$ cat src/rtl/regfile_wb_arbiter.sv
// Register-file write-port arbiter: pipeline writeback (A) has fixed priority over
// the long-latency writeback (B), with a starvation override and a pending-write scoreboard.
module regfile_wb_arbiter #(
  parameter int unsigned STARVE_LIMIT = 4,
  parameter int unsigned XLEN         = 64
) (
  input  logic            i_clk,
  input  logic            i_rst_n,
  input  logic            i_a_valid,
  input  logic [4:0]      i_a_rd,
  input  logic [XLEN-1:0] i_a_data,
  output logic            o_a_ready,
  input  logic            i_b_valid,
  input  logic [4:0]      i_b_rd,
  input  logic [XLEN-1:0] i_b_data,
  output logic            o_b_ready,
  input  logic            i_iss_valid,
  input  logic [4:0]      i_iss_rd,
  input  logic [4:0]      i_rs1,
  input  logic [4:0]      i_rs2,
  output logic            o_stall,
  output logic            o_wr_en,
  output logic [4:0]      o_wr_reg,
  output logic [XLEN-1:0] o_wr_data
);

  localparam logic [7:0] LP_LIMIT = 8'(STARVE_LIMIT);

  logic [7:0]      r_wait_cnt;
  logic [31:0]     r_busy;
  logic            r_wr_en;
  logic [4:0]      r_wr_reg;
  logic [XLEN-1:0] r_wr_data;

  logic            w_starved;
  logic            w_a_xfer;
  logic            w_b_xfer;
  logic [4:0]      w_rd;
  logic [XLEN-1:0] w_data;
  logic [31:0]     w_busy_nxt;

  assign w_starved = (r_wait_cnt == LP_LIMIT);
  assign o_a_ready = i_rst_n && i_a_valid && !(i_b_valid && w_starved);
  assign o_b_ready = i_rst_n && i_b_valid && (!i_a_valid || w_starved);
  assign w_a_xfer  = o_a_ready;
  assign w_b_xfer  = o_b_ready;
  assign w_rd      = w_b_xfer ? i_b_rd : i_a_rd;
  assign w_data    = w_b_xfer ? i_b_data : i_a_data;

  // Set after clear so a same-cycle reissue of the retiring rd stays pending.
  always_comb begin
    w_busy_nxt = r_busy;
    if (w_b_xfer) begin
      w_busy_nxt[i_b_rd] = 1'b0;
    end
    if (i_iss_valid && (i_iss_rd != 5'd0)) begin
      w_busy_nxt[i_iss_rd] = 1'b1;
    end
    w_busy_nxt[0] = 1'b0;
  end

  always_ff @(posedge i_clk) begin
    if (!i_rst_n) begin
      r_wait_cnt <= 8'd0;
      r_busy     <= 32'd0;
      r_wr_en    <= 1'b0;
      r_wr_reg   <= 5'd0;
      r_wr_data  <= '0;
    end else begin
      if (!i_b_valid || w_b_xfer) begin
        r_wait_cnt <= 8'd0;
      end else if (!w_starved) begin
        r_wait_cnt <= r_wait_cnt + 8'd1;
      end
      r_busy <= w_busy_nxt;
      if (w_a_xfer || w_b_xfer) begin
        r_wr_en   <= (w_rd != 5'd0);
        r_wr_reg  <= w_rd;
        r_wr_data <= w_data;
      end else begin
        r_wr_en <= 1'b0;
      end
    end
  end

  // Stall reflects registered busy only; a clear this cycle lands with the write.
  assign o_stall = ((i_rs1 != 5'd0) && r_busy[i_rs1]) ||
                   ((i_rs2 != 5'd0) && r_busy[i_rs2]);

  assign o_wr_en   = r_wr_en;
  assign o_wr_reg  = r_wr_reg;
  assign o_wr_data = r_wr_data;

endmodule

$ cat config.mk
export PLATFORM = ihp-sg13g2
export DESIGN_NAME = regfile_wb_arbiter
export DESIGN_NICKNAME = d
export VERILOG_FILES = /design/src/rtl/regfile_wb_arbiter.sv
export SDC_FILE = /design/constraint.sdc
export NUM_CORES = 1
export LEC_CHECK = 0
export ABC_AREA = 1
export BUFFER_PORTS_ARGS = -buffer_cell sg13g2_buf_2
export CAP_MARGIN = 15
export CORE_MARGIN = 20
export CORE_UTILIZATION = 35
export DETAILED_ROUTE_END_ITERATION = 12
export PLACE_DENSITY = 0.67
export SYNTH_ARGS = -nofsm -noshare
export SYNTH_HDL_FRONTEND = slang
export SYNTH_SLANG_ARGS = --single-unit
$ cat constraint.sdc
create_clock -name i_clk -period 2.3 [get_ports i_clk]
set_clock_uncertainty 0.15 [all_clocks]
set_input_delay 0.23 -clock i_clk [delete_from_list [all_inputs] [get_ports i_clk]]
set_output_delay 0.23 -clock i_clk [all_outputs]
set_load 0.01 [all_outputs]
==> results.txt, run 1 <==
Dpl cells = 1154
Antenna cells = 0
CTS root buffer = buf_8
Max Clk Rate = 0.572 GHz
Worst-skew pair later-pin latency = 0.30 ns
Max-slew violation count = 0
Post-route ant nets = 0
Critical setup path kind = flip-flop to flip-flop
Pin count of the biggest net entering global routing = 17
RSZ-0062 raised after global routing = no
Die width = 219 microns
CP Capture Type = flip-flop
DR iter-0 viols = 375
Io pins = 231
Top cell type's share of synthesized area = 47.5%
P&R area growth vs syn = 40.2%
Starting Density = 36.2%
Post-CTS setup buffer count = 0
Total of max-cap violations = 0
Setup TNS = 0 ns
Max FFs per register = 64
Most common library cells after synthesis = 149 x nand2_1, 148 x nor3_1, 109 x dfrbpq_1
Yosys warns = 1
First-pass GRT wire length = 48400 microns
Full die area = 48000 sq um
Register bit count reported by yosys = 109
Endpoints failing hold = 0
Nets@finish = 1393
Slew Limit Headroom = 81.9%
Vias per cell = 5.49
IO Port Bufs = 230
Drt first pass iters = 4
Setup-failing EPs final = 0
Longest Clk Path Bufs = 2
Post-Syn Area per Cell = 14.0 sq um
Tap cells = 0
Required time worst endpoint = 2.31 ns
Mapped Area = 11200 sq um
Vias in the first global route = 6925
WL final = 32400 microns
Post-CTS sizing = 0
Metal2 Wirelength = 16300 microns
Total global routing track utilization = 8.95%
Metal4 WL = 1130 microns
Worst Hold Depth = 3
Row cnt = 46
Min Tclk post-route = 1.75 ns
Failing checks = max-fanout violations
DRC = 0
Reg2Reg Setup Slack = 0.55 ns
Main synth FF type = dfrbpq_1
Total power = 0.00487 W
H-tree depth = 4
Die height = 219 microns
Final non-filler cell total = 1236
Post-DP HPWL = 26000 microns
Cts bufs inserted = 17
Most common cell in the synthesized netlist = nand2_1
PD cells = 309 nW/um^2
Status = complete, but fails checks
Post-DR wirelength/cell = 26.2 microns
Max-fanout violation count = 1
Worst setup SP type = flip-flop
Reg clk slew, reported paths = 0.03 ns
Slew @ Worst Pin = 0.454 ns
Netlist cell types = 23
Top post-synthesis cells by area = dfrbpq_1 48%, nor3_1 12%, nand2_1 9.6%
Ratio of cells with drive above 1 in the final layout = 21.5%
Static Leak = 1040 nW
Register area share after synthesis = 47.5%
Global route overflow = 0
Worst Hold Class = input pin to flip-flop
# clock sinks = 109
Area leader, netlist = dfrbpq_1
Fin crit share = 76.0%
CTS tree = done
Biggest fanout along the worst timing path = 8
GP Congestion = 0.639
Initial antenna violation count = 0
Worst r2r path cells = 12
CP Data Arrival Time = 1.76 ns
Via count = 6781
Core area = 31000 sq um
Metal3 wire length = 14900 microns
Fillers = 1839
Max VDD drop = 0.00220 V
Syn Inst Count = 802
## worst max-delay path: stages (launching register included)
cell      delay (ns)
dfrbpq_1        0.21
inv_1           0.04
nand2_1         0.04
nor2_1          0.04
nand2_1         0.05
nand2_2         0.06
nand2_2         0.09
buf_1           0.19
buf_1           0.21
buf_1           0.19
buf_1           0.18
nor2_1          0.07
nor3_1          0.10
## final timing paths
check / to / startpoint
hold / removal: o_wr_data[5] / i_b_data[5]
hold reg to reg: r_wait_cnt[0] / r_wait_cnt[0]
setup reg to reg: o_wr_data[14] / r_wait_cnt[3]
setup / recovery: o_wr_data[14] / r_wait_cnt[3]
## report_power, final
group          internal (W)  switching, W
registers           0.00269     0.0000414
logic              0.000257      0.000297
clock network       0.00104      0.000535
## layout make-up
type                    instances  area (sq um)  share of cell area (%)
tie cells                     109           791                    5.02
flip-flops and latches        109          5340                    33.9
repair buffers                358          3580                    22.8
multi-input cells             593          5000                    31.8
inverters                      47           259                    1.65
clock buffers                  17           749                    4.76
clock inverters                 3          16.3                   0.104
## placed cells by master, fill, tap and decap left out, drive strengths merged, types with 3 or more instances in the layout
cell type	Yosys	routed
a21oi	53	53
nand3	42	42
tiehi	1	109
nor2b	9	9
dlygate4sd3	0	62
dfrbpq	109	109
o21ai	85	85
nand2	153	153
nor2	91	91
inv	47	50
nor4	3	3
nand2b	5	5
nor3	150	150
buf	52	313
## routing by layer
metal,GRT usage (%),part of all wire [%],up-vias
Metal1,-,-,3527
Metal2,21.7,50,3077
Metal3,14.5,46,173
Metal4,0.386,3.5,4
Metal5,0,0.086,-
## kinds of logic (layout without fill, tap and decap cells)
logic type,after synthesis,in the layout,synth area share (%)
AOI/OAI and AO/OA,138,138,11.1
and+or+nand+nor,455,455,33.4
other,1,109,0.0646
DFF,109,109,47.5
buffers and inverters,99,425,7.84
## per-stage QoR
stage	util [%]	hold WS (ns)	worst slack (ns)	area, sq um
after floorplan	-	0.121	1.04	12000
after global placement	45.0	0.136	0.606	14000
after detailed placement	45.0	0.143	0.539	14000
after CTS	50.7	0.00164	0.543	15700
after global routing	50.7	0.0111	0.368	15700
final	50.7	0.0201	0.552	15700
## repair_timing
action | in CTS | in global routing
hold buffers | 62 | 0
hold endpoints to repair | 62 | 0
setup endpoints to repair | 0 | 0
(Power assumes the default switching activity.)
==> run 2, diff against run 1 <==
ABC_AREA = 0   (was 1)
clock period = 1.64 ns   (was 2.3 ns; I/O delays follow)
==> results.txt, run 2 <==
Die height = 216 microns
Starting Density = 36.2%
Max FFs per register = 64
Fillers = 1504
CTS tree = done
Worst Hold Depth = 4
Register area share after synthesis = 49.4%
Critical setup path kind = flip-flop to flip-flop
CTS root buffer = buf_8
PD cells = 411 nW/um^2
Failing checks = max-fanout violations
Die width = 216 microns
Worst r2r path cells = 9
Antenna cells = 0
Required time worst endpoint = 1.67 ns
Footprint of the multi-input gates = 4930 sq um
Fin crit share = 95.6%
CP top delay family = buffers and inverters
Pin count of the biggest net entering global routing = 17
Setup-failing EPs final = 0
Reg clk slew, reported paths = 0.03 ns
Most common library cells after synthesis = 157 x nor2_1, 109 x dfrbpq_1, 103 x o21ai_1
Netlist cell types = 31
Max-fanout violation count = 1
Metal2 Wirelength = 17900 microns
Status = complete, but fails checks
CP Capture Type = flip-flop
CP max-delay cell = dfrbpq_2
Area share of xor/xnor cells in the synthesized design = 0.941%
Post-DR wirelength/cell = 30.2 microns
Top cell type's share of synthesized area = 49.4%
P&R area growth vs syn = 57.3%
Longest Clk Path Bufs = 2
Yosys warns = 1
Min Tclk post-route = 1.57 ns
Commonest non-fill, non-tap cell in the layout = buf_2
DRC = 0
FF-to-FF Start = r_wait_cnt[6]
Metal3 wire length = 16200 microns
Static Leak = 951 nW
Drt first pass iters = 5
Mapped Area = 10800 sq um
# clock sinks = 109
Global route overflow = 0
Top post-synthesis cells by area = dfrbpq_1 49%, nor2_1 11%, o21ai_1 8.7%
GP Congestion = 0.635
Final non-filler cell total = 1223
Max-slew violation count = 0
CP dominant cell by count = buf_1
Worst-skew pair later-pin latency = 0.30 ns
Compound-Gate Fraction of Synth Area = 10.4%
Biggest fanout along the worst timing path = 8
Initial antenna violation count = 0
Total of max-cap violations = 0
Syn Inst Count = 701
Reg2Reg Setup Slack = 0.07 ns
FF/Latch Area = 5340 sq um
CP peak stage delay = 0.20 ns
Post-Syn Area per Cell = 15.4 sq um
Worst setup SP type = flip-flop
IO Port Bufs = 230
Worst reg2reg endpoint = o_wr_data[26]
Metal4 WL = 2650 microns
Worst hold margin = 0.0166 ns
CP Data Arrival Time = 1.60 ns
Hold Path Origin = i_iss_rd[3]
Worst Hold End = r_busy[2]
Max VDD drop = 0.00763 V
Post-route ant nets = 0
Nets@finish = 1380
Post-DP HPWL = 24200 microns
Max Clk Rate = 0.638 GHz
Via count = 7150
Slew @ Worst Pin = 0.408 ns
Vias in the first global route = 7253
Io pins = 231
Commonest cells after routing, fill and taps aside = 239 x buf_2, 156 x nor2_1, 140 x dlygate4sd3_1
Register bit count reported by yosys = 109
Core area = 29800 sq um
Dpl cells = 1056
WL final = 36900 microns
Tap cells = 0
First-pass GRT wire length = 52800 microns
Cts bufs inserted = 17
Full die area = 46500 sq um
Row cnt = 45
Setup TNS = 0 ns
Vias per cell = 5.85
Simple-gate area share of the yosys netlist = 28.3%
Worst Hold Class = input pin to flip-flop
Crit-path cells = nor4_2 > nand3_1 > a21o_1 > buf_1 > buf_8 > buf_2 > buf_1 > nor2_1 > nor3_1
Total global routing track utilization = 10.2%
H-tree depth = 4
Largest family of logic cells by synthesized area = simple AND/OR/NAND/NOR gates
Slew Limit Headroom = 83.7%
Main synth FF type = dfrbpq_1
Ratio of cells with drive above 1 in the final layout = 22.2%
Area leader, netlist = dfrbpq_1
DR iter-0 viols = 486
CP Buf/Inv Count = 4
Endpoints failing hold = 0
Post-synthesis mux area share = 5.88%
Most common cell in the synthesized netlist = nor2_1
-- run 2: changes by cell type in the layout (fill, tap and decap cells not counted), moves of 18 or more --
cell,delta
dlygate4sd3_1,+78
o21ai_1,+18
nand2_1,-96
a21oi_1,-40
nor3_1,-64
nor2_1,+72
inv_1,-32
nand3_1,-28
-- run 2: layout make-up --
cell class / instances / share of cell area, %
timing repair buffer: 449 / 29.9
clock buffer: 17 / 4.41
inverter: 14 / 0.459
sequential: 109 / 31.5
tie: 109 / 4.66
clock inverter: 3 / 0.0961
multi-input combinational: 522 / 29.0
-- run 2: power by group --
part | switching [W] | internal (W) | total [W]
sequential | 0.0000586 | 0.00376 | 0.00382
clock | 0.000771 | 0.00147 | 0.00224
combinational | 0.000434 | 0.000496 | 0.000930
-- run 2: tightest hold or removal path: stages --
cell and delay, ns:
buf_2 0.09, nor2_1 0.07, nand3_1 0.05, o21ai_1 0.05
-- run 2: worst max path at each step --
| stage | startpoint | to | slack (ns) | cells past startpoint |
|---|---|---|---|---|
| after floorplan | i_rs1[1] | o_stall | 0.28 | 6 |
| after global placement | r_wait_cnt[6] | o_wr_data[12] | 0.20 | 8 |
| after detailed placement | r_wait_cnt[0] | o_wr_data[11] | 0.16 | 8 |
| after CTS | r_wait_cnt[0] | o_wr_data[38] | 0.01 | 8 |
| after global routing | r_wait_cnt[6] | o_a_ready | -0.005 | 7 |
| final | r_wait_cnt[6] | o_wr_data[26] | 0.07 | 9 |
-- run 2: what timing repair did --
item,CTS,global route
endpoints found under the setup margin,2,15
setup buffers,1,6
hold buffers,140,3
hold endpoints to repair,73,3
gates resized for setup,1,12
pin swaps,1,4
-- run 2: kinds of logic after synthesis --
kind of cell    Yosys count
compound gates          121
xor+xnor                  7
buf+inv                  69
flops                   109
mux                      24
other cells               1
simple gates            370
-- run 2: layer usage --
| metal | vias up | track usage (%) | part of all wire (%) |
|---|---|---|---|
| Metal4 | 14 | 0.632 | 7.2 |
| Metal5 | - | 0.0760 | 0.32 |
| Metal2 | 3328 | 24.7 | 49 |
| Metal1 | 3430 | - | - |
| Metal3 | 378 | 16.5 | 44 |
-- run 2: per-stage QoR --
step / power (W) / area, sq um / setup slack [ns] / util, %
2_1_floorplan: 0.00416 / 11600 / 0.277 / -
3_3_place_gp: 0.00450 / 13800 / 0.198 / 46.4
3_5_place_dp: 0.00451 / 13800 / 0.157 / 46.4
4_1_cts: 0.00696 / 16900 / 0.00977 / 56.7
5_1_grt: 0.00719 / 17000 / -0.00517 / 57.0
6_report: 0.00699 / 17000 / 0.0724 / 57.0
==> run 3, diff against run 2 <==
ABC_AREA = 1   (was 0)
CAP_MARGIN = 5   (was 15)
==> results.txt, run 3 (same netlist as run 1, synthesis figures left out) <==
Vias in the first global route = 7579
Critical setup path kind = input pin to flip-flop
Pin count of the biggest net entering global routing = 17
Min Tclk post-route = 1.56 ns
Commonest cells after routing, fill and taps aside = 242 x buf_2, 149 x nand2_1, 148 x nor3_1
Total of max-cap violations = 0
Vias per cell = 5.67
Max VDD drop = 0.00638 V
CP Data Arrival Time = 1.56 ns
Cts bufs inserted = 17
IO Port Bufs = 230
CP Capture Type = flip-flop
# clock sinks = 109
Metal3 wire length = 16500 microns
Reg clk slew, reported paths = 0.03 ns
Post-DR wirelength/cell = 27.9 microns
P&R area growth vs syn = 53.5%
Row cnt = 46
Via count = 7547
Max-slew violation count = 0
DR iter-0 viols = 569
Worst-skew pair later-pin latency = 0.29 ns
Drt first pass iters = 4
Max FFs per register = 64
DRC = 0
Tap cells = 0
Slew @ Worst Pin = 0.472 ns
Nets@finish = 1488
Setup-failing EPs final = 0
WL final = 37100 microns
Endpoints failing hold = 0
Metal4 WL = 2610 microns
Worst hold margin = 0.0165 ns
PD cells = 406 nW/um^2
Static Leak = 1000 nW
Starting Density = 36.2%
Status = complete, but fails checks
Max Clk Rate = 0.640 GHz
Core area = 31000 sq um
First-pass GRT wire length = 54600 microns
Io pins = 231
Die height = 219 microns
Fillers = 1654
RSZ-0062 raised after global routing = no
Total global routing track utilization = 10.1%
Worst setup SP type = input pin
Failing checks = max-fanout violations
CTS root buffer = buf_8
Full die area = 48000 sq um
H-tree depth = 4
Post-DP HPWL = 26300 microns
Setup TNS = 0 ns
Max-fanout violation count = 1
Antenna cells = 0
Fin crit share = 95.3%
Ratio of cells with drive above 1 in the final layout = 21.4%
CTS tree = done
Metal2 Wirelength = 18000 microns
Slew Limit Headroom = 81.2%
Initial antenna violation count = 0
Global route overflow = 0
Required time worst endpoint = 1.64 ns
GP Congestion = 0.632
Biggest fanout along the worst timing path = 6
Worst Hold Class = input pin to flip-flop
Post-layout util = 55.5%
Longest Clk Path Bufs = 2
Post-route ant nets = 0
Die width = 219 microns
Commonest non-fill, non-tap cell in the layout = buf_2
-- run 3: changes by cell type in the layout (fill, tap and decap cells not counted), moves of 11 or more --
cell     previous run  this run
a21oi_1            13        53
nand3_1            14        42
nor2_1            156        84
mux2_1             14         0
nor4_1             14         3
o21ai_1           103        85
nor3_1             84       148
nand2_1            53       149
inv_1              16        48
-- run 3: cell type report --
class / count / area, sq um / area share (%)
clock buffers: 17 / 749 / 4.35
inverters: 47 / 259 / 1.51
repair buffers: 453 / 5080 / 29.5
flip-flops and latches: 109 / 5340 / 31.0
tie cells: 109 / 791 / 4.59
clock inverters: 3 / 16.3 / 0.0947
multi-input cells: 593 / 5000 / 29.0
-- run 3: through the flow --
stage	power (W)	std cells	worst slack [ns]	area, sq um
finish	0.00700	1331	0.0770	17200
detailed placement	0.00456	1170	0.144	14200
CTS	0.00700	1324	0.0110	17100
global route	0.00722	1331	0.00427	17200
floorplan	0.00420	910	0.461	12000
global placement	0.00455	1170	0.200	14200
-- run 3: metal layers --
metal	vias to the layer above	global-route usage, %	part of all wire, %
Metal2	3475	24.5	49
Metal4	6	0.937	7.0
Metal3	341	16.1	44
Metal5	-	0	0.049
Metal1	3725	-	-
-- run 3: worst paths after layout --
check,from,endpoint,slack (ns),cells after the start
max reg2reg,r_wait_cnt[6],o_wr_data[35],0.09,12
max,i_rst_n,o_wr_data[35],0.08,11
min,i_a_rd[4],o_wr_reg[4],0.02,5
min reg2reg,r_wait_cnt[0],r_wait_cnt[0],0.15,1
-- run 3: worst max-delay path, stage by stage --
cell	delay, ns
dlygate4sd3_1	0.35
buf_2	0.11
nand2_2	0.07
inv_1	0.09
nand2_2	0.08
nand2_2	0.05
buf_8	0.09
buf_1	0.15
buf_1	0.20
o21ai_1	0.09
nor3_1	0.11
-- run 3: what timing repair did --
item | 4_1_cts | 5_1_grt
setup buffers | 0 | 7
setup endpoints to repair | 2 | 7
gates cloned | 0 | 0
resized for setup | 2 | 6
hold buffers | 134 | 1
endpoints found under the hold margin | 77 | 1
pin swaps | 0 | 2
-- run 3: power breakdown --
| part | internal [W] | switching, W |
|---|---|---|
| clock | 0.00146 | 0.000760 |
| sequential | 0.00378 | 0.0000585 |
| combinational | 0.000475 | 0.000465 |
| total | 0.00572 | 0.00128 |
